**src/rtl/counter_pkg.sv**
```systemverilog
// Shared encodings for the programmable counter/timer: count modes and FSM states.
package counter_pkg;

   localparam logic [1:0] MODE_ONESHOT_DOWN = 2'b00;
   localparam logic [1:0] MODE_RELOAD_DOWN  = 2'b01;
   localparam logic [1:0] MODE_ONESHOT_UP   = 2'b10;
   localparam logic [1:0] MODE_RELOAD_UP    = 2'b11;

   localparam logic [1:0] ST_IDLE = 2'd0;
   localparam logic [1:0] ST_RUN  = 2'd1;
   localparam logic [1:0] ST_DONE = 2'd2;

   // Mode bit 1 selects direction, bit 0 selects auto-reload.
   function automatic logic mode_is_up(input logic [1:0] m);
      return m[1];
   endfunction

   function automatic logic mode_is_reload(input logic [1:0] m);
      return m[0];
   endfunction

endpackage

```
**src/rtl/counter_prescaler.sv**
```systemverilog
// Prescaler: raises tick on every (div+1)-th enabled cycle; clr restarts the phase.
module counter_prescaler #(
   parameter int unsigned PRESCALE_W = 4
) (
   input  logic                  clk,
   input  logic                  reset_n,
   input  logic                  clr,
   input  logic                  en,
   input  logic [PRESCALE_W-1:0] div,
   output logic                  tick
);

   logic [PRESCALE_W-1:0] phase;

   assign tick = en && (phase == div);

   always_ff @(posedge clk or negedge reset_n) begin
      if (!reset_n) begin
         phase <= '0;
      end else if (clr) begin
         phase <= '0;
      end else if (en) begin
         phase <= tick ? '0 : phase + PRESCALE_W'(1);
      end
   end

endmodule

```
**src/rtl/prog_timer_counter.sv**
```systemverilog
// Programmable up/down counter/timer with prescaler, one-shot or auto-reload operation,
// sticky done flag and a one-cycle terminal-count pulse.
module prog_timer_counter
   import counter_pkg::*;
#(
   parameter int unsigned WIDTH      = 8,
   parameter int unsigned PRESCALE_W = 4
) (
   input  logic                  clk,
   input  logic                  reset_n,
   input  logic                  load,
   input  logic [WIDTH-1:0]      load_val,
   input  logic [1:0]            mode,
   input  logic [PRESCALE_W-1:0] prescale,
   input  logic                  count_en,
   output logic [WIDTH-1:0]      count,
   output logic                  done,
   output logic                  tc_pulse,
   output logic                  busy
);

   logic [1:0]            state, state_d;
   logic [WIDTH-1:0]      count_d;
   logic                  done_d, tc_d;
   logic [WIDTH-1:0]      term_q;
   logic [1:0]            mode_q;
   logic [PRESCALE_W-1:0] pre_q;
   logic                  step;
   logic [WIDTH-1:0]      target;

   counter_prescaler #(.PRESCALE_W(PRESCALE_W)) u_prescaler (
      .clk     (clk),
      .reset_n (reset_n),
      .clr     (load),
      .en      ((state == ST_RUN) && count_en),
      .div     (pre_q),
      .tick    (step)
   );

   assign target = mode_is_up(mode_q) ? term_q : '0;

   always_ff @(posedge clk or negedge reset_n) begin
      if (!reset_n) begin
         state    <= ST_IDLE;
         count    <= '0;
         done     <= 1'b0;
         tc_pulse <= 1'b0;
         busy     <= 1'b0;
      end else begin
         state    <= state_d;
         count    <= count_d;
         done     <= done_d;
         tc_pulse <= tc_d;
         busy     <= (state_d == ST_RUN);
      end
   end

   // Run configuration is captured only on load and held for the whole run.
   always_ff @(posedge clk or negedge reset_n) begin
      if (!reset_n) begin
         term_q <= '0;
         mode_q <= MODE_ONESHOT_DOWN;
         pre_q  <= '0;
      end else if (load) begin
         term_q <= load_val;
         mode_q <= mode;
         pre_q  <= prescale;
      end
   end

   // Next state: load overrides any step taken in the same cycle.
   always_comb begin
      state_d = state;
      count_d = count;
      done_d  = done;
      tc_d    = 1'b0;
      if (load) begin
         state_d = ST_RUN;
         count_d = mode_is_up(mode) ? '0 : load_val;
         done_d  = 1'b0;
      end else if ((state == ST_RUN) && step) begin
         if (count != target) begin
            count_d = mode_is_up(mode_q) ? count + WIDTH'(1) : count - WIDTH'(1);
         end else if (mode_is_reload(mode_q)) begin
            count_d = mode_is_up(mode_q) ? '0 : term_q;
            tc_d    = 1'b1;
         end else begin
            done_d  = 1'b1;
            tc_d    = 1'b1;
            state_d = ST_DONE;
         end
      end
   end

endmodule

```
**config.mk**
```make
export PLATFORM = asap7
export DESIGN_NAME = prog_timer_counter
export DESIGN_NICKNAME = d
export VERILOG_FILES = /design/src/rtl/counter_pkg.sv /design/src/rtl/counter_prescaler.sv /design/src/rtl/prog_timer_counter.sv
export SDC_FILE = /design/constraint.sdc
export NUM_CORES = 1
export LEC_CHECK = 0
export BUFFER_PORTS_ARGS = -buffer_cell BUFx2_ASAP7_75t_R
export CAP_MARGIN = 30
export CORE_ASPECT_RATIO = 1.1
export CORE_MARGIN = 1
export CORE_UTILIZATION = 35
export CORNER = TC
export DETAILED_ROUTE_END_ITERATION = 8
export PLACE_DENSITY = 0.61
export SKIP_LAST_GASP = 1
export SLEW_MARGIN = 20
export SYNTH_ARGS = -nofsm -noshare
export SYNTH_HDL_FRONTEND = slang
export SYNTH_HIERARCHICAL = 1
export SYNTH_MINIMUM_KEEP_SIZE = 0
export SYNTH_SLANG_ARGS = --single-unit
```
**constraint.sdc**
```tcl
# times in ps, capacitances in fF
create_clock -name clk -period 840 [get_ports clk]
set_input_delay 252 -clock clk [delete_from_list [all_inputs] [get_ports clk]]
set_output_delay 252 -clock clk [all_outputs]
set_load 2 [all_outputs]
```
**asap7_excerpts/config.mk**
```make
# From asap7/config.mk (excerpt)
# A value set with ?= is a default, which the design's own settings replace.
export DONT_USE_CELLS          = *x1p*_ASAP7* *xp*_ASAP7*
export DONT_USE_CELLS          += SDF* ICG*
export PLACE_DENSITY ?= 0.60
export MIN_ROUTING_LAYER       ?= M2
export MIN_CLK_ROUTING_LAYER   ?= M4
export MAX_ROUTING_LAYER       ?= M7
```
**asap7_excerpts/tech.lef**
```lef
# From asap7/lef/asap7_tech_1x_201209.lef (excerpt)
LAYER M2
  TYPE ROUTING ;
  DIRECTION HORIZONTAL ;
  WIDTH 0.018 ;
  PITCH 0.045 0.036 ;
END M2
LAYER M3
  TYPE ROUTING ;
  DIRECTION VERTICAL ;
  PITCH 0.036 ;
  WIDTH 0.018 ;
END M3
LAYER M4
  TYPE ROUTING ;
  DIRECTION HORIZONTAL ;
  PITCH 0.048 ;
  WIDTH 0.024 ;
END M4
LAYER M5
  TYPE ROUTING ;
  DIRECTION VERTICAL ;
  PITCH 0.048 ;
  WIDTH 0.024 ;
END M5
LAYER M6
  TYPE ROUTING ;
  DIRECTION HORIZONTAL ;
  PITCH 0.064 ;
  WIDTH 0.032 ;
END M6
LAYER M7
  TYPE ROUTING ;
  DIRECTION VERTICAL ;
  PITCH 0.064 ;
  WIDTH 0.032 ;
  TYPE ROUTING ;
  DIRECTION VERTICAL ;
END M7
# From asap7/lef/asap7sc7p5t_28_R_1x_220121a.lef (excerpt)
SITE asap7sc7p5t
  CLASS CORE ;
  SIZE 0.054 BY 0.270 ;
END asap7sc7p5t
```
**asap7_excerpts/setRC.tcl**
```tcl
# From asap7/setRC.tcl (excerpt)
# Resistance in kohm and capacitance in fF, per um of wire. Final timing uses extracted values instead.
set_layer_rc -layer M2 -resistance 4.62311E-02 -capacitance 1.84542E-01
set_layer_rc -layer M3 -resistance 3.63251E-02 -capacitance 1.53955E-01
set_layer_rc -layer M4 -resistance 2.03083E-02 -capacitance 1.89434E-01
set_layer_rc -layer M5 -resistance 1.93005E-02 -capacitance 1.71593E-01
set_layer_rc -layer M6 -resistance 1.18619E-02 -capacitance 1.76146E-01
set_layer_rc -layer M7 -resistance 1.25311E-02 -capacitance 1.47030E-01
set_wire_rc -signal -resistance 3.23151E-02 -capacitance 1.73323E-01
set_wire_rc -clock -resistance 5.13971E-02 -capacitance 1.44549E-01
```
**asap7_excerpts/cells.lib**
```liberty
/* An excerpt, not the whole library; the values are those that the flow read. Cells: for some kinds
   of gate, the type with the most instances after synthesis of run 1. Some cells of the worst setup
   path after layout of run 1 are included. Delay tables are given for some arcs of that path, cut
   to the rows and columns near its slews and loads. Where several tables fit an arc's edges, the
   slowest sets its delay; tables that set no delay on this path are left out. The other tables are
   samples, cut to their first index points. Units and nominal conditions, the same in each file,
   are given once. Other cells, attributes and tables are omitted. */
/* asap7/lib/NLDM/asap7sc7p5t_AO_RVT_TT_nldm_211120.lib.gz */
library (asap7sc7p5t_AO_RVT_TT_nldm_211120) {
  delay_model : table_lookup;
  capacitive_load_unit (1,ff);
  leakage_power_unit : "1pW";
  time_unit : "1ps";
  voltage_unit : "1V";
  nom_temperature : 25;
  nom_voltage : 0.7;
  operating_conditions (PVT_0P7V_25C) {
    process : 1;
    temperature : 25;
    voltage : 0.7;
  }
  lu_table_template (delay_template_7x7_x1) {
    variable_1 : input_net_transition;
    variable_2 : total_output_net_capacitance;
  }
  cell (AO21x1_ASAP7_75t_R) {
    area : 0.08748;
    leakage_power () {
      value : 121.333;
    }
    pin (Y) {
      direction : output;
      function : "(A1 * A2) + (B)";
      timing () {
        related_pin : "B";
        timing_sense : positive_unate;
        timing_type : combinational;
        when : "(!A1 * A2)";
        cell_fall (delay_template_7x7_x1) {
          index_1 ("10, 20, 40, 80");
          index_2 ("2.88, 5.76, 11.52");
          values ( \
            "30.3734, 40.0511, 58.8442", \
            "32.9208, 42.6057, 61.4042", \
            "37.433, 47.1668, 65.987", \
            "43.9538, 53.8348, 72.8262" \
          );
        }
      }
    }
    pin (A1) {
      direction : input;
      capacitance : 0.556025;
      rise_capacitance : 0.556025;
      fall_capacitance : 0.547479;
    }
    pin (A2) {
      direction : input;
      capacitance : 0.57002;
      rise_capacitance : 0.57002;
      fall_capacitance : 0.56961;
    }
    pin (B) {
      direction : input;
      capacitance : 0.570737;
      rise_capacitance : 0.56451;
      fall_capacitance : 0.570737;
    }
  }
}
/* asap7/lib/NLDM/asap7sc7p5t_INVBUF_RVT_TT_nldm_220122.lib.gz */
library (asap7sc7p5t_INVBUF_RVT_TT_nldm_211120) {
  cell (INVx1_ASAP7_75t_R) {
    area : 0.04374;
    leakage_power () {
      value : 51.1588;
    }
    pin (Y) {
      direction : output;
      function : "!A";
    }
    pin (A) {
      direction : input;
      capacitance : 0.619928;
      rise_capacitance : 0.619928;
      fall_capacitance : 0.619647;
    }
  }
}
/* asap7/lib/NLDM/asap7sc7p5t_OA_RVT_TT_nldm_211120.lib.gz */
library (asap7sc7p5t_OA_RVT_TT_nldm_211120) {
  lu_table_template (delay_template_7x7_x1) {
    variable_1 : input_net_transition;
    variable_2 : total_output_net_capacitance;
  }
  cell (OA21x2_ASAP7_75t_R) {
    area : 0.10206;
    pin (Y) {
      direction : output;
      function : "(A1 * B) + (A2 * B)";
      timing () {
        related_pin : "B";
        timing_sense : positive_unate;
        timing_type : combinational;
        when : "(A1 * !A2)";
        cell_rise (delay_template_7x7_x1) {
          index_1 ("20, 40, 80, 160");
          index_2 ("1.44, 2.88, 5.76");
          values ( \
            "25.2324, 28.9025, 35.2839", \
            "29.2952, 33.0099, 39.4472", \
            "35.3927, 39.2085, 45.718", \
            "43.9124, 47.909, 54.5765" \
          );
        }
      }
    }
    pin (A1) {
      direction : input;
      capacitance : 0.554684;
      rise_capacitance : 0.547145;
      fall_capacitance : 0.554684;
    }
    pin (A2) {
      direction : input;
      capacitance : 0.584891;
      rise_capacitance : 0.583924;
      fall_capacitance : 0.584891;
    }
    pin (B) {
      direction : input;
      capacitance : 0.572654;
      rise_capacitance : 0.572654;
      fall_capacitance : 0.565111;
    }
  }
}
/* asap7/lib/NLDM/asap7sc7p5t_SEQ_RVT_TT_nldm_220123.lib */
library (asap7sc7p5t_SEQ_RVT_TT_nldm_220123) {
  power_lut_template (passive_power_template_7x1) {
    variable_1 : input_transition_time;
  }
  cell (DFFASRHQNx1_ASAP7_75t_R) {
    area : 0.37908;
    leakage_power () {
      value : 288.555;
    }
    pin (QN) {
      direction : output;
      function : "IQN";
    }
    pin (CLK) {
      direction : input;
      capacitance : 0.462899;
      rise_capacitance : 0.462899;
      fall_capacitance : 0.461096;
      internal_power () {
        when : "(!D * !RESETN * !SETN * !QN)";
        rise_power (passive_power_template_7x1) {
          index_1 ("5, 10");
          values ( \
            "0.267014, 0.264108" \
          );
        }
      }
    }
    pin (D) {
      direction : input;
      capacitance : 0.561679;
      rise_capacitance : 0.561679;
      fall_capacitance : 0.558755;
    }
    pin (RESETN) {
      direction : input;
      capacitance : 0.73979;
      rise_capacitance : 0.73979;
      fall_capacitance : 0.737324;
    }
    pin (SETN) {
      direction : input;
      capacitance : 1.07945;
      rise_capacitance : 1.07724;
      fall_capacitance : 1.07945;
    }
    ff (IQN,IQNN) {
      clear : "!SETN";
      clocked_on : "CLK";
      next_state : "!D";
      preset : "!RESETN";
    }
  }
}
/* asap7/lib/NLDM/asap7sc7p5t_SIMPLE_RVT_TT_nldm_211120.lib.gz */
library (asap7sc7p5t_SIMPLE_RVT_TT_nldm_211120) {
  lu_table_template (delay_template_7x7_x1) {
    variable_1 : input_net_transition;
    variable_2 : total_output_net_capacitance;
  }
  cell (AND2x2_ASAP7_75t_R) {
    area : 0.08748;
    leakage_power () {
      value : 149.786;
    }
    pin (Y) {
      direction : output;
      function : "(A * B)";
    }
    pin (A) {
      direction : input;
      capacitance : 0.483326;
      rise_capacitance : 0.483326;
      fall_capacitance : 0.470103;
    }
    pin (B) {
      direction : input;
      capacitance : 0.526322;
      rise_capacitance : 0.526025;
      fall_capacitance : 0.526322;
    }
  }
  cell (AND3x1_ASAP7_75t_R) {
    area : 0.08748;
    pin (Y) {
      direction : output;
      function : "(A * B * C)";
      timing () {
        related_pin : "B";
        timing_sense : positive_unate;
        timing_type : combinational;
        cell_rise (delay_template_7x7_x1) {
          index_1 ("5, 10, 20, 40, 80");
          index_2 ("2.88, 5.76");
          values ( \
            "33.1734, 44.982", \
            "34.2918, 46.1185", \
            "36.5231, 48.3377", \
            "40.6426, 52.5282", \
            "46.6283, 58.6928" \
          );
        }
      }
    }
    pin (A) {
      direction : input;
      capacitance : 0.589755;
      rise_capacitance : 0.589102;
      fall_capacitance : 0.589755;
    }
    pin (B) {
      direction : input;
      capacitance : 0.553015;
      rise_capacitance : 0.553015;
      fall_capacitance : 0.541101;
    }
    pin (C) {
      direction : input;
      capacitance : 0.55229;
      rise_capacitance : 0.55229;
      fall_capacitance : 0.539277;
    }
  }
  cell (NAND2x1_ASAP7_75t_R) {
    area : 0.08748;
    leakage_power () {
      value : 91.2355;
    }
    pin (Y) {
      direction : output;
      function : "(!A) + (!B)";
      timing () {
        related_pin : "B";
        timing_sense : negative_unate;
        timing_type : combinational;
        cell_rise (delay_template_7x7_x1) {
          index_1 ("40, 80, 160");
          index_2 ("0.72, 1.44");
          values ( \
            "17.7759, 22.5123", \
            "24.1527, 30.6965", \
            "33.4962, 42.2914" \
          );
        }
      }
    }
    pin (A) {
      direction : input;
      capacitance : 0.990183;
      rise_capacitance : 0.990183;
      fall_capacitance : 0.953971;
    }
    pin (B) {
      direction : input;
      capacitance : 0.990331;
      rise_capacitance : 0.988843;
      fall_capacitance : 0.990331;
    }
  }
}
```
Word-level counts from Yosys, hierarchy flattened
Index checks and enable logic that the tools add are counted.
{"block": "totals", "regBits": 31, "inputBits": 18, "output_inout_bits": 11, "word_cells": 48}
{"block": "classes", "n_addsub": 3, "eq_ne": 6, "muxes": 22, "n_reduce_logical": 8}
{"op": "2-to-1 mux 8 bit", "n": 8}
{"op": "2-to-1 mux 4 bit", "n": 3}
{"op": "adder 8 x 1 -> 8 bit, second input constant", "n": 1}
{"op": "2-to-1 mux 2 bit", "n": 4}
{"op": "!= test 8 bit", "n": 1}
{"op": "subtractor 8 x 1 -> 8 bit, second input constant", "n": 1}
{"op": "2-to-1 mux 1 bit", "n": 7}
{"op": "adder 4 x 1 -> 4 bit, second input constant", "n": 1}
{"op": "equality test 2 x 1 -> 1 bit, second input constant", "n": 2}
{"op": "equality test 4 bit", "n": 1}
{"op": "!= test 2 bit, second input constant", "n": 2}
{"op": "nonzero test 2 bit", "n": 2}
{"op": "logical AND 1 bit", "n": 3}
{"op": "AND reduction 3 bit", "n": 1}
{"op": "nonzero test 3 bit", "n": 1}
{"op": "AND reduction 2 bit", "n": 1}

Longest topological paths before layout
Gate-level depths: netlist of run 1.
{"block": "depth", "ltp_word": 7, "depth_mapped": 12, "mapped_depth_nobuf": 11}

Modules after synthesis
Netlist of run 1, hierarchy kept.
{"module": "prog_timer_counter", "n_inst": 1, "cells_each": 195, "area_each_um2": 26.915, "seq_area_each_um2": 10.235}
{"module": "counter_prescaler", "n_inst": 1, "cells_each": 37, "area_each_um2": 4.607, "seq_area_each_um2": 1.516}

Worst setup path after synthesis of run 1
No wires, ideal clock.
{"block": "synth_timing", "path_type": "input-to-reg", "startpoint": "input count_en", "endpoint": "register count[5]", "setup_time_ps": 8.7, "arrival_ps": 524.6, "t_required_ps": 831.3, "slack_ps": 306.7, "cell_stages": 11, "n_path_buf": 1, "path_cell_list": "AND3x1 > OA21x2 > AND3x4 > NAND2x1 > INVx1 > AND3x1 > NOR2x1 > AO21x1 > BUFx6f > AO21x1 > AO22x2"}
{"block": "synth_via", "elab_chain_len": 5}
{"item": "start, declared", "line_no": "prog_timer_counter.sv:15", "source": "input logic count_en,"}
{"item": "logical AND 1 bit", "line_no": "prog_timer_counter.sv:35", "source": ".en ((state == ST_RUN) && count_en),"}
{"item": "logical AND 1 bit", "line_no": "counter_prescaler.sv:15", "source": "assign tick = en && (phase == div);"}
{"item": "net step", "line_no": "prog_timer_counter.sv:28", "source": "logic step;"}
{"item": "logical AND 1 bit", "line_no": "prog_timer_counter.sv:81", "source": "end else if ((state == ST_RUN) && step) begin"}
{"item": "nonzero test 2 bit (no source line)"}
{"item": "AND reduction 2 bit (no source line)"}
{"item": "end signal, assigned", "line_no": "prog_timer_counter.sv:51", "source": "count <= count_d;"}
{"item": "end, declared", "line_no": "prog_timer_counter.sv:16", "source": "output logic [WIDTH-1:0] count,"}
The timed path passes the listed nets, and every way through them passes these cells.
A chain may end at the register's enable or synchronous reset.

Final worst setup path of run 1
{"block": "layout_timing", "startpoint": "input count_en", "endpoint": "register count[1]"}
Same word-level chain as after synthesis.

Use of the excerpt's cells after synthesis of run 1
{"cell": "INVx1", "n": 37, "total_area_um2": 1.618}
{"cell": "DFFASRHQNx1", "n": 31, "total_area_um2": 11.751}
{"cell": "AO21x1", "n": 21, "total_area_um2": 1.837}
{"cell": "AND2x2", "n": 19, "total_area_um2": 1.662}
{"cell": "AND3x1", "n": 11, "total_area_um2": 0.962}
{"cell": "NAND2x1", "n": 9, "total_area_um2": 0.787}
{"cell": "OA21x2", "n": 7, "total_area_um2": 0.714}
{"cell": "types not in the excerpt (32)", "n": 97, "total_area_um2": 12.189}
{"cell": "total", "n": 232, "total_area_um2": 31.522}

Cell delays on the worst setup path of the routed design of run 1
With extracted wires. A load is pins plus wire; the timer also models wire resistance, so a delay can differ from the table's value at that load.
{"block": "layout_path_start", "path_type": "input-to-reg", "port_arrival_ps": 252.0}
{"cell": "BUFx2", "arc": "A -> Y", "edges": "rise -> rise", "wire_delay_in_ps": 0.1, "in_slew_ps": 0.2, "fanout": 1, "load_fF": 0.58, "cell_delay_ps": 13.4}
{"cell": "AND3x1", "arc": "B -> Y", "edges": "rise -> rise", "wire_delay_in_ps": 0.0, "in_slew_ps": 7.0, "fanout": 6, "load_fF": 5.19, "cell_delay_ps": 42.9}
{"cell": "OA21x2", "arc": "B -> Y", "edges": "rise -> rise", "wire_delay_in_ps": 0.5, "in_slew_ps": 52.6, "fanout": 1, "load_fF": 1.03, "cell_delay_ps": 30.1}
{"cell": "AND3x4", "arc": "B -> Y", "edges": "rise -> rise", "wire_delay_in_ps": 0.1, "in_slew_ps": 11.1, "fanout": 3, "load_fF": 3.59, "cell_delay_ps": 29.8}
{"cell": "NAND2x1", "arc": "B -> Y", "edges": "rise -> fall", "wire_delay_in_ps": 0.2, "in_slew_ps": 16.2, "fanout": 3, "load_fF": 1.98, "cell_delay_ps": 13.6}
{"cell": "INVx1", "arc": "A -> Y", "edges": "fall -> rise", "wire_delay_in_ps": 0.2, "in_slew_ps": 17.8, "fanout": 2, "load_fF": 1.95, "cell_delay_ps": 16.5}
{"cell": "AND3x1", "arc": "B -> Y", "edges": "rise -> rise", "wire_delay_in_ps": 0.1, "in_slew_ps": 21.6, "fanout": 3, "load_fF": 3.07, "cell_delay_ps": 37.5}
{"cell": "NOR2x1", "arc": "B -> Y", "edges": "rise -> fall", "wire_delay_in_ps": 0.2, "in_slew_ps": 33.6, "fanout": 2, "load_fF": 1.90, "cell_delay_ps": 20.0}
{"cell": "AO21x1", "arc": "B -> Y", "edges": "fall -> fall", "wire_delay_in_ps": 0.1, "in_slew_ps": 37.4, "fanout": 9, "load_fF": 7.58, "cell_delay_ps": 52.0}
{"cell": "NAND2x1", "arc": "B -> Y", "edges": "fall -> rise", "wire_delay_in_ps": 1.2, "in_slew_ps": 58.3, "fanout": 1, "load_fF": 0.65, "cell_delay_ps": 20.1}
{"cell": "OA21x2", "arc": "B -> Y", "edges": "rise -> rise", "wire_delay_in_ps": 0.0, "in_slew_ps": 30.1, "fanout": 1, "load_fF": 0.66, "cell_delay_ps": 25.3}
{"block": "layout_path_end", "arrival_ps": 555.9, "t_required_ps": 873.3, "slack_ps": 317.4}

==> summary.md, run 1 <==
| Metric | Value |
|---|---|
| Status | `finished clean` |
| Fmax | `1910 MHz` |
| Setup violators final | `0` |
| Psw | `0.0509 mW` |
| # DRC | `0` |
| Yosys cell types | `39` |
| Synth warnings | `33` |
| Largest family of logic cells by synthesized area | `compound AO/OA/AOI/OAI gates` |
| Required time of the critical path | `873 ps` |
| Antenna viol nets, final | `0` |
| Crit path largest cell delay | `52 ps` |
| Worst Hold Depth | `1` |
| Comb pwr share | `38.9%` |
| Hold Path Class | `register to register` |
| Cts bufs inserted | `5` |
| Hold path endpoint | `done$_DFFE_PN0P_` |
| Htree depth | `2` |
| Worst Skew | `5.94 ps` |
| WL M2 | `254 um` |
| DPL Wire Length | `485 um` |
| Hold Buf Count CTS | `0` |
| RR Startpoint | `mode_q[1]$_DFFE_PN0P_` |
| Num rows | `36` |
| Period utilization | `62.2%` |
| Max VDD drop | `0.000739 V` |
| Worst r2r path cells | `8` |
| Die X | `11.0 um` |
| M4 wire length | `50 um` |
| CTS root buffer | `BUFx2` |
| Final WL | `665 um` |
| Switching Fraction | `38.2%` |
| Simple-Gate Fraction of Synth Area | `22.6%` |
| Fraction of registers with async set/reset | `100%` |
| First-pass GRT wire length | `1070 um` |
| Slew margin rel. | `39.5%` |
| Core ar. | `87.7 um^2` |
| Compound-gate portion of the synthesized area | `24.6%` |
| WHS | `57.2 ps` |
| WL/cell | `1.86 um` |
| Reg2Reg Setup Slack | `424 ps` |
| Top_reg_cell synth | `DFFASRHQNx1` |
| TritonCTS Sinks | `31` |
| PortBufs | `28` |
| Share of cells above drive strength 1 | `32.2%` |
| CP max-delay cell | `AO21x1` |
| Setup bufs post-CTS | `0` |
| Post-synthesis adder-cell area fraction | `0.648%` |
| Yosys reg bits | `31` |
| Antenna Cells | `0` |
| M3 WL | `341 um` |
| Final instance area | `36.7 um^2` |
| Crit start category | `input port` |
| CTS tree | `done` |
| Power per cell area | `3630 mW/mm^2` |
| Top Ports | `29` |
| Clock transition at path regs | `31 ps` |
| Crit. End Element | `register` |
| Synth area leader | `DFFASRHQNx1` |
| Placed cell area | `35.9 um^2` |
| Starting Density | `36.0%` |
| Clock group share of total power | `23.8%` |
| Fin crit period | `523 ps` |
| Final hold violations | `0` |
| Total negative slack | `0 ps` |
| Sequential fraction of design power | `37.3%` |
| Hold Path Origin | `done$_DFFE_PN0P_` |
| Slew of the pin with the lowest slew margin | `194 ps` |
| Synth cell count leaders | `INVx1 (37), DFFASRHQNx1 (31), AO21x1 (21), AND2x2 (19), AND3x1 (11)` |
| Worst Setup Slack, final | `317 ps` |
| Delay-heaviest family, CP | `simple AND/OR/NAND/NOR gates` |
| Total GRT Usage | `6.39%` |
| Worst Path Buf+Inv | `2` |
| Skew-Pair Late Insertion Delay | `53 ps` |
| P_int | `0.0825 mW` |
| Worst setup path category | `input port to register` |
| Syn avg cell area | `0.136 um^2` |
| Worst-path maximum fanout | `9` |
| DRT iter0 DRCs | `59` |
| Number of global-route vias before repair | `2211` |
| Worst reg2reg endpoint | `count[6]$_DFFE_PN0P_` |
| Post-place setup slack | `265 ps` |
| Largest net degree at the start of global routing | `32` |
| Clock buffer depth | `2` |
| RSZ-0062 raised after global routing | `false` |
| Area grow syn2layout | `16.4%` |
| Syn Inst Count | `232` |
| Total of max-cap violations | `0` |
| XOR/XNOR Fraction of Synth Area | `6.15%` |
| Critical path arrival | `556 ps` |
| Slew Viols, Final | `0` |
| Count leader, synth | `INVx1` |
| LEAKAGE | `23.7 nW` |
| Top post-synthesis cells by area | `DFFASRHQNx1 (37%), AO21x1 (5.8%), AND2x2 (5.3%)` |
| Die ar. | `132 um^2` |
| Synthesized cell area | `31.5 um^2` |
| Sequence of cells on the critical path | `BUFx2, AND3x1, OA21x2, AND3x4, NAND2x1, INVx1, AND3x1, NOR2x1, AO21x1, NAND2x1, OA21x2` |
| GPL Wtd Cong | `0.573` |
| Resized cells post-CTS | `0` |
| Die Y | `12.0 um` |
| Post-layout net count | `304` |
| Post-synth top area share | `37.3%` |
| Tot Pwr | `0.133 mW` |
| Register area share after synthesis | `37.3%` |
| Remaining Overflow, GRT | `0` |
| First-pass DRT Iterations | `4` |
| Vias/cell | `6.65` |
| Routed via count | `2382` |
-- worst max path at each step --
stage / startpoint / endpoint / slack [ps] / cells after the start
global route: count_en / count[6]$_DFFE_PN0P_ / 310 / 11
global placement: count_en / count[2]$_DFFE_PN0P_ / 270 / 11
detailed placement: count_en / count[7]$_DFFE_PN0P_ / 265 / 11
CTS: count_en / count[1]$_DFFE_PN0P_ / 321 / 11
finish: count_en / count[1]$_DFFE_PN0P_ / 317 / 11
floorplan: count_en / count[5]$_DFFE_PN0P_ / 307 / 11
-- placed cells by master, fill, tap and decap left out, types with 2 or more instances in the layout --
cell type | netlist | routed
AND4x1 | 5 | 5
AND3x1 | 11 | 11
XNOR2x2 | 8 | 8
AOI21x1 | 4 | 4
DFFASRHQNx1 | 31 | 31
AO32x1 | 3 | 3
AO22x2 | 2 | 2
OA22x2 | 2 | 2
TIEHIx1 | 2 | 31
NAND2x1 | 9 | 9
AO21x1 | 21 | 21
XOR2x2 | 3 | 3
OAI21x1 | 3 | 3
AO22x1 | 2 | 2
NAND3x1 | 3 | 3
OA21x2 | 7 | 7
NOR2x1 | 9 | 9
OR4x1 | 2 | 2
AOI22x1 | 5 | 5
OA222x2 | 4 | 4
AO221x1 | 6 | 6
BUFx2 | 6 | 33
AO21x2 | 3 | 3
OR3x1 | 7 | 7
AO222x2 | 2 | 2
AND3x4 | 2 | 2
INVx1 | 37 | 37
AND2x2 | 19 | 19
-- per-layer routing --
layer	GRT usage, %	up-vias	share of wire, %
M1	-	876	-
M2	14.4	1345	38
M3	13.5	139	51
M4	1.58	22	7.5
M5	1.55	0	2.7
M6	0	0	0
M7	0	-	0
-- cell type report --
class                      count  area, um^2
sequential                    31        11.8
fill                         479        51.0
clock inverter                 1      0.0729
timing repair buffer          28        2.04
multi-input combinational    151        17.0
inverter                      37        1.62
clock buffer                   7       0.744
tie                           31        1.36
tap                           72        2.10
-- cell families (layout without fill, tap and decap cells) --
kind of cell | after synthesis | in the layout
xor+xnor | 12 | 12
compound gates | 65 | 65
other cells | 2 | 31
buf+inv | 48 | 73
fa+ha+maj | 1 | 1
flops | 31 | 31
simple gates | 73 | 73
-- through the flow --
stage | std cells | utilization [%]
after floorplan | 261 | -
after global placement | 350 | 40.9
after detailed placement | 350 | 40.9
after CTS | 358 | 41.9
after global routing | 358 | 41.9
final | 358 | 41.9
-- registers in the layout (all words and copies together), names as in the netlist, 2 cells and up --
| name | count |
|---|---|
| count | 8 |
| term_q | 8 |
| pre_q | 4 |
| u_prescaler/phase | 4 |
| mode_q | 2 |
| state | 2 |
-- power by group through the flow --
stage | combinational (mW) | sequential [mW] | clock, mW
6_report | 0.0519 | 0.0497 | 0.0317
5_1_grt | 0.0544 | 0.0503 | 0.0333
4_1_cts | 0.0520 | 0.0496 | 0.0321
3_5_place_dp | 0.0518 | 0.0507 | 0
3_3_place_gp | 0.0517 | 0.0507 | 0
2_1_floorplan | 0.0486 | 0.0456 | 0
Note: power is estimated with default switching activity, not from simulation.
==> run 2: changes to the inputs <==
--- a/config.mk
+++ b/config.mk
@@ -5,6 +5,7 @@
 export SDC_FILE = /design/constraint.sdc
 export NUM_CORES = 1
 export LEC_CHECK = 0
+export ABC_AREA = 1
 export BUFFER_PORTS_ARGS = -buffer_cell BUFx2_ASAP7_75t_R
 export CAP_MARGIN = 30
 export CORE_ASPECT_RATIO = 1.1
@@ -12,7 +13,7 @@
 export CORE_UTILIZATION = 35
 export CORNER = TC
 export DETAILED_ROUTE_END_ITERATION = 8
-export PLACE_DENSITY = 0.61
+export PLACE_DENSITY = 0.63
 export SKIP_LAST_GASP = 1
 export SLEW_MARGIN = 20
 export SYNTH_ARGS = -nofsm -noshare
==> constraint.sdc (replaced) <==
# times in ps, capacitances in fF
create_clock -name clk -period 445 [get_ports clk]
set_input_delay 133.5 -clock clk [delete_from_list [all_inputs] [get_ports clk]]
set_output_delay 133.5 -clock clk [all_outputs]
set_load 2 [all_outputs]
==> run 2 against run 1 <==
Net effect:
- flip-flop and latch count unchanged
- largest cell class unchanged
- largest power group unchanged
- synthesized area up 19%
- worst hold slack better by 0.48 ps
- final cell count up 17%
==> summary.md, run 2 <==
| Metric | Value |
|---|---|
| Routed via count | `2377 (-0.21%)` |
| Final hold violations | `0 (unchanged)` |
| Yosys cell types | `26 (-33%)` |
| Filler cells | `535 (+12%)` |
| DPL Wire Length | `536 um (+11%)` |
| Setup bufs post-CTS | `0 (unchanged)` |
| Switching Fraction | `45.8% (+7.6 points)` |
| RR Startpoint | `mode_q[1]$_DFFE_PN0P_` |
| Hold Buf Count CTS | `0 (unchanged)` |
| CTS tree | `done` |
| TritonCTS Sinks | `31 (unchanged)` |
| Number of global-route vias before repair | `2313 (+4.6%)` |
| Hold path endpoint | `done$_DFFE_PN0P_` |
| Skew-Pair Late Insertion Delay | `51 ps (-2 ps)` |
| PortBufs | `28 (unchanged)` |
| Syn avg cell area | `0.132 um^2 (-3.1%)` |
| Top post-synthesis cells by area | `DFFASRHQNx1 (31%), NOR2x1 (9.1%), XOR2x2 (8.6%)` |
| Resized cells post-CTS | `0 (unchanged)` |
| Period utilization | `77.6%` |
| # DRC | `0 (unchanged)` |
| Area grow syn2layout | `13.6%` |
| Share of cells above drive strength 1 | `29.0% (-3.1 points)` |
| Largest registers | `count (8), term_q (8)` |
| Synth area leader | `DFFASRHQNx1` |
| Power per cell area | `7620 mW/mm^2 (+110%)` |
| Clock group share of total power | `12.3% (-12 points)` |
| Psw | `0.149 mW (+190%)` |
| Yosys reg bits | `31 (unchanged)` |
| Synth warnings | `33 (unchanged)` |
| Final WL | `662 um (-0.45%)` |
| Slew margin rel. | `56.7% (+17 points)` |
| Status | `finished clean` |
| Commonest cells after routing, fill and taps aside | `NOR2x1 (39), INVx1 (35), BUFx2 (34)` |
| Syn Inst Count | `285 (+23%)` |
| Synth cell count leaders | `NOR2x1 (39), INVx1 (35), DFFASRHQNx1 (31), OAI21x1 (24), AO21x1 (21)` |
| Slew Viols, Final | `0 (unchanged)` |
| Num rows | `39 (+8.3%)` |
| Sequential fraction of design power | `28.9% (-8.4 points)` |
| CTS root buffer | `BUFx2` |
| LEAKAGE | `26.5 nW (+12%)` |
| First-pass GRT wire length | `1100 um (+2.2%)` |
| Die ar. | `153 um^2 (+16%)` |
| Max VDD drop | `0.00194 V (+160%)` |
| Crit. End Element | `primary output` |
| Placed cell area | `42.2 um^2 (+18%)` |
| Fraction of registers with async set/reset | `100% (unchanged)` |
| Total GRT Usage | `5.66% (-0.73 points)` |
| Total negative slack | `0 ps (unchanged)` |
| Hold Path Origin | `done$_DFFE_PN0P_` |
| Slew of the pin with the lowest slew margin | `138 ps (-55.2 ps)` |
| Htree depth | `2 (unchanged)` |
| Setup violators final | `0 (unchanged)` |
| Antenna viol nets, final | `0 (unchanged)` |
| Post-synth top area share | `31.3% (-6.0 points)` |
| Top Ports | `29 (unchanged)` |
| Core ar. | `103 um^2 (+18%)` |
| Worst-path maximum fanout | `5 (-4)` |
| Commonest non-fill, non-tap cell in the layout | `NOR2x1` |
| Post-layout net count | `361 (+19%)` |
| Worst Path Buf+Inv | `2 (unchanged)` |
| First-pass DRT Iterations | `2 (-2)` |
| Crit start category | `register` |
| Top_reg_cell synth | `DFFASRHQNx1` |
| Cts bufs inserted | `5 (unchanged)` |
| Critical path arrival | `212 ps (-344 ps)` |
| Clock transition at path regs | `29 ps (-2 ps)` |
| Fmax | `2900 MHz` |
| Final instance area | `42.6 um^2 (+16%)` |
| Hold Path Class | `register to register` |
| Count leader, synth | `NOR2x1` |
| Die Y | `12.9 um (+7.6%)` |
| Synthesized cell area | `37.5 um^2 (+19%)` |
| Vias/cell | `5.67 (-15%)` |
| CP max-delay cell | `DFFASRHQNx1` |
| Total of max-cap violations | `0 (unchanged)` |
| Comb pwr share | `58.9% (+20 points)` |
| Die X | `11.9 um (+7.4%)` |
| Worst Hold Depth | `1 (unchanged)` |
| Sequence of cells on the critical path | `INVx2, BUFx2` |
| Antenna Cells | `0 (unchanged)` |
| Clock buffer depth | `2 (unchanged)` |
| Worst setup path category | `register to primary output` |
| Worst reg2reg endpoint | `count[2]$_DFFE_PN0P_` |
| Register area share after synthesis | `31.3% (-6.0 points)` |
| P_int | `0.176 mW (+110%)` |
| Starting Density | `36.2% (+0.29 points)` |
| Fin crit period | `345 ps` |
| Reg2Reg Setup Slack | `103 ps (-321 ps)` |
| RSZ-0062 raised after global routing | `false` |
| Worst Skew | `5.10 ps (-0.835 ps)` |
| GPL Wtd Cong | `0.518 (-9.5%)` |
| Crit path largest cell delay | `95 ps (+43 ps)` |
| Required time of the critical path | `312 ps (-562 ps)` |
| Remaining Overflow, GRT | `0 (unchanged)` |
| Largest net degree at the start of global routing | `42 (+31%)` |
| Crit path depth | `2 (-9)` |
| Delay-heaviest family, CP | `flip-flops` |
| WL/cell | `1.58 um (-15%)` |
| DRT iter0 DRCs | `45 (-24%)` |
| Worst r2r path cells | `10 (+2)` |
## run 2: worst register-to-register path: stages, from the launching register on
cell and delay, ps:
DFFASRHQNx1 63, BUFx3 39, NOR2x1 36, XOR2x2 39, NAND2x1 12, NOR2x2 20, NAND3x2 15, AOI21x1 26
BUFx3 49, NAND2x2 17, OAI21x1 9
## run 2: logic make-up (layout without fill, tap and decap cells)
group	Yosys count	after routing	synth area share, %
buffers and inverters	55	82	9.02
DFF	31	31	31.3
xor gates and xnor gates	28	28	12.0
AOI/OAI and AO/OA	59	59	16.7
and+or+nand+nor	109	109	30.2
adders and majority gates	1	1	0.544
other	2	31	0.233
## run 2: cell type report
type | instances | area, um^2 | area share [%]
multi-input combinational | 197 | 22.3 | 52.3
sequential | 31 | 11.8 | 27.6
timing repair buffer | 32 | 2.45 | 5.75
tap | 78 | 2.27 | 5.34
inverter | 44 | 2.06 | 4.82
tie | 31 | 1.36 | 3.18
clock buffer | 6 | 0.437 | 1.03
## run 2: through the flow
stage	hold WS (ps)	cells	utilization, %	worst slack, ps	power [mW]
after floorplan	56.5	314	-	96.5	0.265
after global placement	59.1	413	40.8	57.7	0.287
after detailed placement	59.1	413	40.8	52.9	0.289
after CTS	58.1	419	41.2	97.7	0.328
after global routing	59.8	419	41.2	89.5	0.340
final	57.7	419	41.2	99.8	0.325
## run 2: metal layers
| layer | vias to the layer above | track usage, % | wire, um |
|---|---|---|---|
| M1 | 964 | - | - |
| M2 | 1314 | 11.8 | 258 |
| M3 | 76 | 12.3 | 350 |
| M4 | 23 | 1.69 | 33 |
| M5 | 0 | 1.63 | 20 |
| M6 | 0 | 0 | 0 |
| M7 | - | 0 | 0 |
## run 2: worst max path at each step
stage	from	end	slack, ps
after global routing	count[0]$_DFFE_PN0P_	count[0]	90
after floorplan	count_en	count[5]$_DFFE_PN0P_	97
after global placement	count_en	count[1]$_DFFE_PN0P_	58
after CTS	count[0]$_DFFE_PN0P_	count[0]	98
final	count[0]$_DFFE_PN0P_	count[0]	100
after detailed placement	count_en	count[2]$_DFFE_PN0P_	53
## run 2: power groups by stage
| stage | sequential, mW | clock, mW | combinational (mW) |
|---|---|---|---|
| after floorplan | 0.0932 | 0 | 0.172 |
| after global placement | 0.0958 | 0 | 0.191 |
| after detailed placement | 0.0960 | 0 | 0.193 |
| after CTS | 0.0939 | 0.0411 | 0.193 |
| after global routing | 0.0949 | 0.0439 | 0.201 |
| final | 0.0938 | 0.0398 | 0.191 |
==> run 3: changes to the inputs <==
--- a/config.mk
+++ b/config.mk
@@ -5,7 +5,7 @@
 export SDC_FILE = /design/constraint.sdc
 export NUM_CORES = 1
 export LEC_CHECK = 0
-export ABC_AREA = 1
+export ABC_AREA = 0
 export BUFFER_PORTS_ARGS = -buffer_cell BUFx2_ASAP7_75t_R
 export CAP_MARGIN = 30
 export CORE_ASPECT_RATIO = 1.1
@@ -13,7 +13,7 @@
 export CORE_UTILIZATION = 35
 export CORNER = TC
 export DETAILED_ROUTE_END_ITERATION = 8
-export PLACE_DENSITY = 0.63
+export PLACE_DENSITY = 0.61
 export SKIP_LAST_GASP = 1
 export SLEW_MARGIN = 20
 export SYNTH_ARGS = -nofsm -noshare
==> constraint.sdc (replaced) <==
# times in ps, capacitances in fF
create_clock -name clk -period 360 [get_ports clk]
set_input_delay 108 -clock clk [delete_from_list [all_inputs] [get_ports clk]]
set_output_delay 108 -clock clk [all_outputs]
set_load 2 [all_outputs]
==> run 3 against run 2 <==
Net effect:
- register-to-register slack worse by 77 ps
- final area is 11% lower
- combinational power is 29% lower
- first-iteration DRC count is 60% higher
- die area is 13% lower
- power is 4.1% lower
- non-clock buffer count is 9 higher
- flip-flop and latch count stayed put
- via count is 0.46% higher
- critical path type unchanged
- largest power group unchanged
==> summary.md, run 3 (synthesis gave the netlist of run 1 again) <==
| Metric | Value |
|---|---|
| PortBufs | `28 (unchanged)` |
| Vias/cell | `6.44 (+13%)` |
| Die Y | `12.0 um (-7.0%)` |
| Antenna Cells | `0 (unchanged)` |
| CTS root buffer | `BUFx2` |
| Commonest non-fill, non-tap cell in the layout | `INVx1` |
| LEAKAGE | `25.8 nW (-2.8%)` |
| Hold Path Class | `register to register` |
| P_int | `0.193 mW (+9.9%)` |
| TritonCTS Sinks | `31 (unchanged)` |
| Worst Skew | `4.34 ps (-0.767 ps)` |
| Cts bufs inserted | `5 (unchanged)` |
| Hold Path Origin | `done$_DFFE_PN0P_` |
| First-pass DRT Iterations | `4 (+2)` |
| First-pass GRT wire length | `1080 um (-1.5%)` |
| Routed via count | `2388 (+0.46%)` |
| Period utilization | `93.9%` |
| Largest registers | `count (8), term_q (8)` |
| GPL Wtd Cong | `0.560 (+8.2%)` |
| Crit start category | `register` |
| Slew of the pin with the lowest slew margin | `142 ps (+3.83 ps)` |
| Post-layout util | `43.5% (+2.3 points)` |
| Area grow syn2layout | `20.9%` |
| Core ar. | `87.7 um^2 (-15%)` |
| Finished Layout Cells | `371 (-11%)` |
| Sequential fraction of design power | `35.4% (+6.5 points)` |
| RR Startpoint | `state[0]$_DFF_PN0_` |
| Remaining Overflow, GRT | `0 (unchanged)` |
| Total GRT Usage | `6.43% (+0.77 points)` |
| Resized cells post-CTS | `0 (unchanged)` |
| Antenna viol nets, final | `0 (unchanged)` |
| Worst r2r path cells | `11 (+1)` |
| Clock group share of total power | `21.1% (+8.8 points)` |
| Fmax | `2960 MHz` |
| Slew margin rel. | `55.5% (-1.2 points)` |
| Crit path largest cell delay | `98 ps (+4 ps)` |
| DPL Wire Length | `509 um (-5.0%)` |
| Hold Buf Count CTS | `0 (unchanged)` |
| DRT iter0 DRCs | `72 (+60%)` |
| Psw | `0.118 mW (-21%)` |
| Share of cells above drive strength 1 | `36.5% (+7.4 points)` |
| Commonest cells after routing, fill and taps aside | `INVx1 (36), BUFx2 (35), DFFASRHQNx1 (31), TIEHIx1 (31), AO21x1 (21)` |
| Switching Fraction | `37.9% (-7.9 points)` |
| Max VDD drop | `0.00190 V (-2.4%)` |
| Num rows | `36 (-7.7%)` |
| # DRC | `0 (unchanged)` |
| RSZ-0062 raised after global routing | `false` |
| Final hold violations | `0 (unchanged)` |
| Die ar. | `132 um^2 (-13%)` |
| Largest net degree at the start of global routing | `32 (-24%)` |
| Starting Density | `36.0% (-0.29 points)` |
| Worst setup path category | `register to primary output` |
| Hold path endpoint | `done$_DFFE_PN0P_` |
| Power per cell area | `8180 mW/mm^2 (+7.3%)` |
| Total of max-cap violations | `0 (unchanged)` |
| Htree depth | `2 (unchanged)` |
| Worst reg2reg endpoint | `count[5]$_DFFE_PN0P_` |
| WL/cell | `1.80 um (+14%)` |
| Worst-path maximum fanout | `9 (+4)` |
| Slew Viols, Final | `0 (unchanged)` |
| Required time of the critical path | `252 ps (-59 ps)` |
| Setup violators final | `0 (unchanged)` |
| Reg2Reg Setup Slack | `25 ps (-77 ps)` |
| Comb pwr share | `43.5% (-15 points)` |
| Worst Hold Depth | `1 (unchanged)` |
| Post-layout net count | `317 (-12%)` |
| Skew-Pair Late Insertion Delay | `51 ps (about the same)` |
| Clock transition at path regs | `30 ps (about the same)` |
| Clock buffer depth | `2 (unchanged)` |
| Final WL | `667 um (+0.76%)` |
| CP max-delay cell | `DFFASRHQNx1` |
| Die X | `11.0 um (-6.9%)` |
| Critical path arrival | `230 ps (+18 ps)` |
| Status | `finished clean` |
| Placed Cells | `363 (-12%)` |
| Crit. End Element | `primary output` |
| Fin crit period | `338 ps` |
| Number of global-route vias before repair | `2241 (-3.1%)` |
| Top Ports | `29 (unchanged)` |
| Setup bufs post-CTS | `0 (unchanged)` |
| Sequence of cells on the critical path | `BUFx3, INVx1, BUFx2` |
| CTS tree | `done` |
==> run 3: changes by cell type in the layout (fill, tap and decap cells not counted), moves of 9 or more <==
cell     delta
XOR2x2     -17
AOI21x1     -9
AND2x2     +15
OAI21x1    -21
NOR2x1     -30
BUFx3       +9
==> run 3: how the worst max path moves through the flow <==
stage	start	to	slack [ps]	cells after the start
2_1_floorplan	count_en	count[5]$_DFFE_PN0P_	1	11
3_3_place_gp	count_en	count[4]$_DFFE_PN0P_	-11	11
3_5_place_dp	count_en	count[5]$_DFFE_PN0P_	-13	11
4_1_cts	count[0]$_DFFE_PN0P_	count[0]	21	3
5_1_grt	state[0]$_DFF_PN0_	count[5]$_DFFE_PN0P_	13	11
6_report	count[0]$_DFFE_PN0P_	count[0]	22	3
==> run 3: worst max-delay path: cells and delay by family (launching register included) <==
kind | cells | cell delay (ps)
flip-flops | 1 | 98
buffers and inverters | 3 | 79
==> run 3: cell type report <==
type,instances,area [um^2]
fill,478,49.6
tap,72,2.10
inverter,37,1.63
timing repair buffer,41,3.24
clock buffer,8,0.714
tie,31,1.36
multi-input combinational,151,17.3
sequential,31,11.8
==> run 3: stage by stage <==
step / setup TNS [ps] / instance area [um^2] / worst slack [ps] / total power, mW / hold WS (ps)
after floorplan: 0 / 33.1 / 1.11 / 0.220 / 56.5
after global placement: -84.2 / 37.4 / -11.2 / 0.248 / 58.8
after detailed placement: -95.1 / 37.4 / -12.6 / 0.248 / 58.6
after CTS: 0 / 38.1 / 21.2 / 0.314 / 57.3
after global routing: 0 / 38.1 / 12.5 / 0.324 / 59.5
final: 0 / 38.1 / 22.0 / 0.312 / 56.9
==> run 3: layer usage <==
layer | share of wire, % | vias to the layer above | GRT usage [%] | wire [um]
M7 | 0 | - | 0 | 0
M6 | 0 | 0 | 0 | 0
M5 | 3.0 | 0 | 1.65 | 20
M4 | 6.7 | 21 | 1.58 | 45
M3 | 53 | 106 | 13.9 | 352
M2 | 37 | 1358 | 14.0 | 249
M1 | - | 903 | - | -
==> run 3: power groups by stage <==
stage	logic, mW	registers [mW]	clock network [mW]
after floorplan	0.114	0.106	0
after global placement	0.135	0.113	0
after detailed placement	0.136	0.113	0
after CTS	0.136	0.110	0.0671
after global routing	0.142	0.111	0.0704
final	0.136	0.110	0.0658
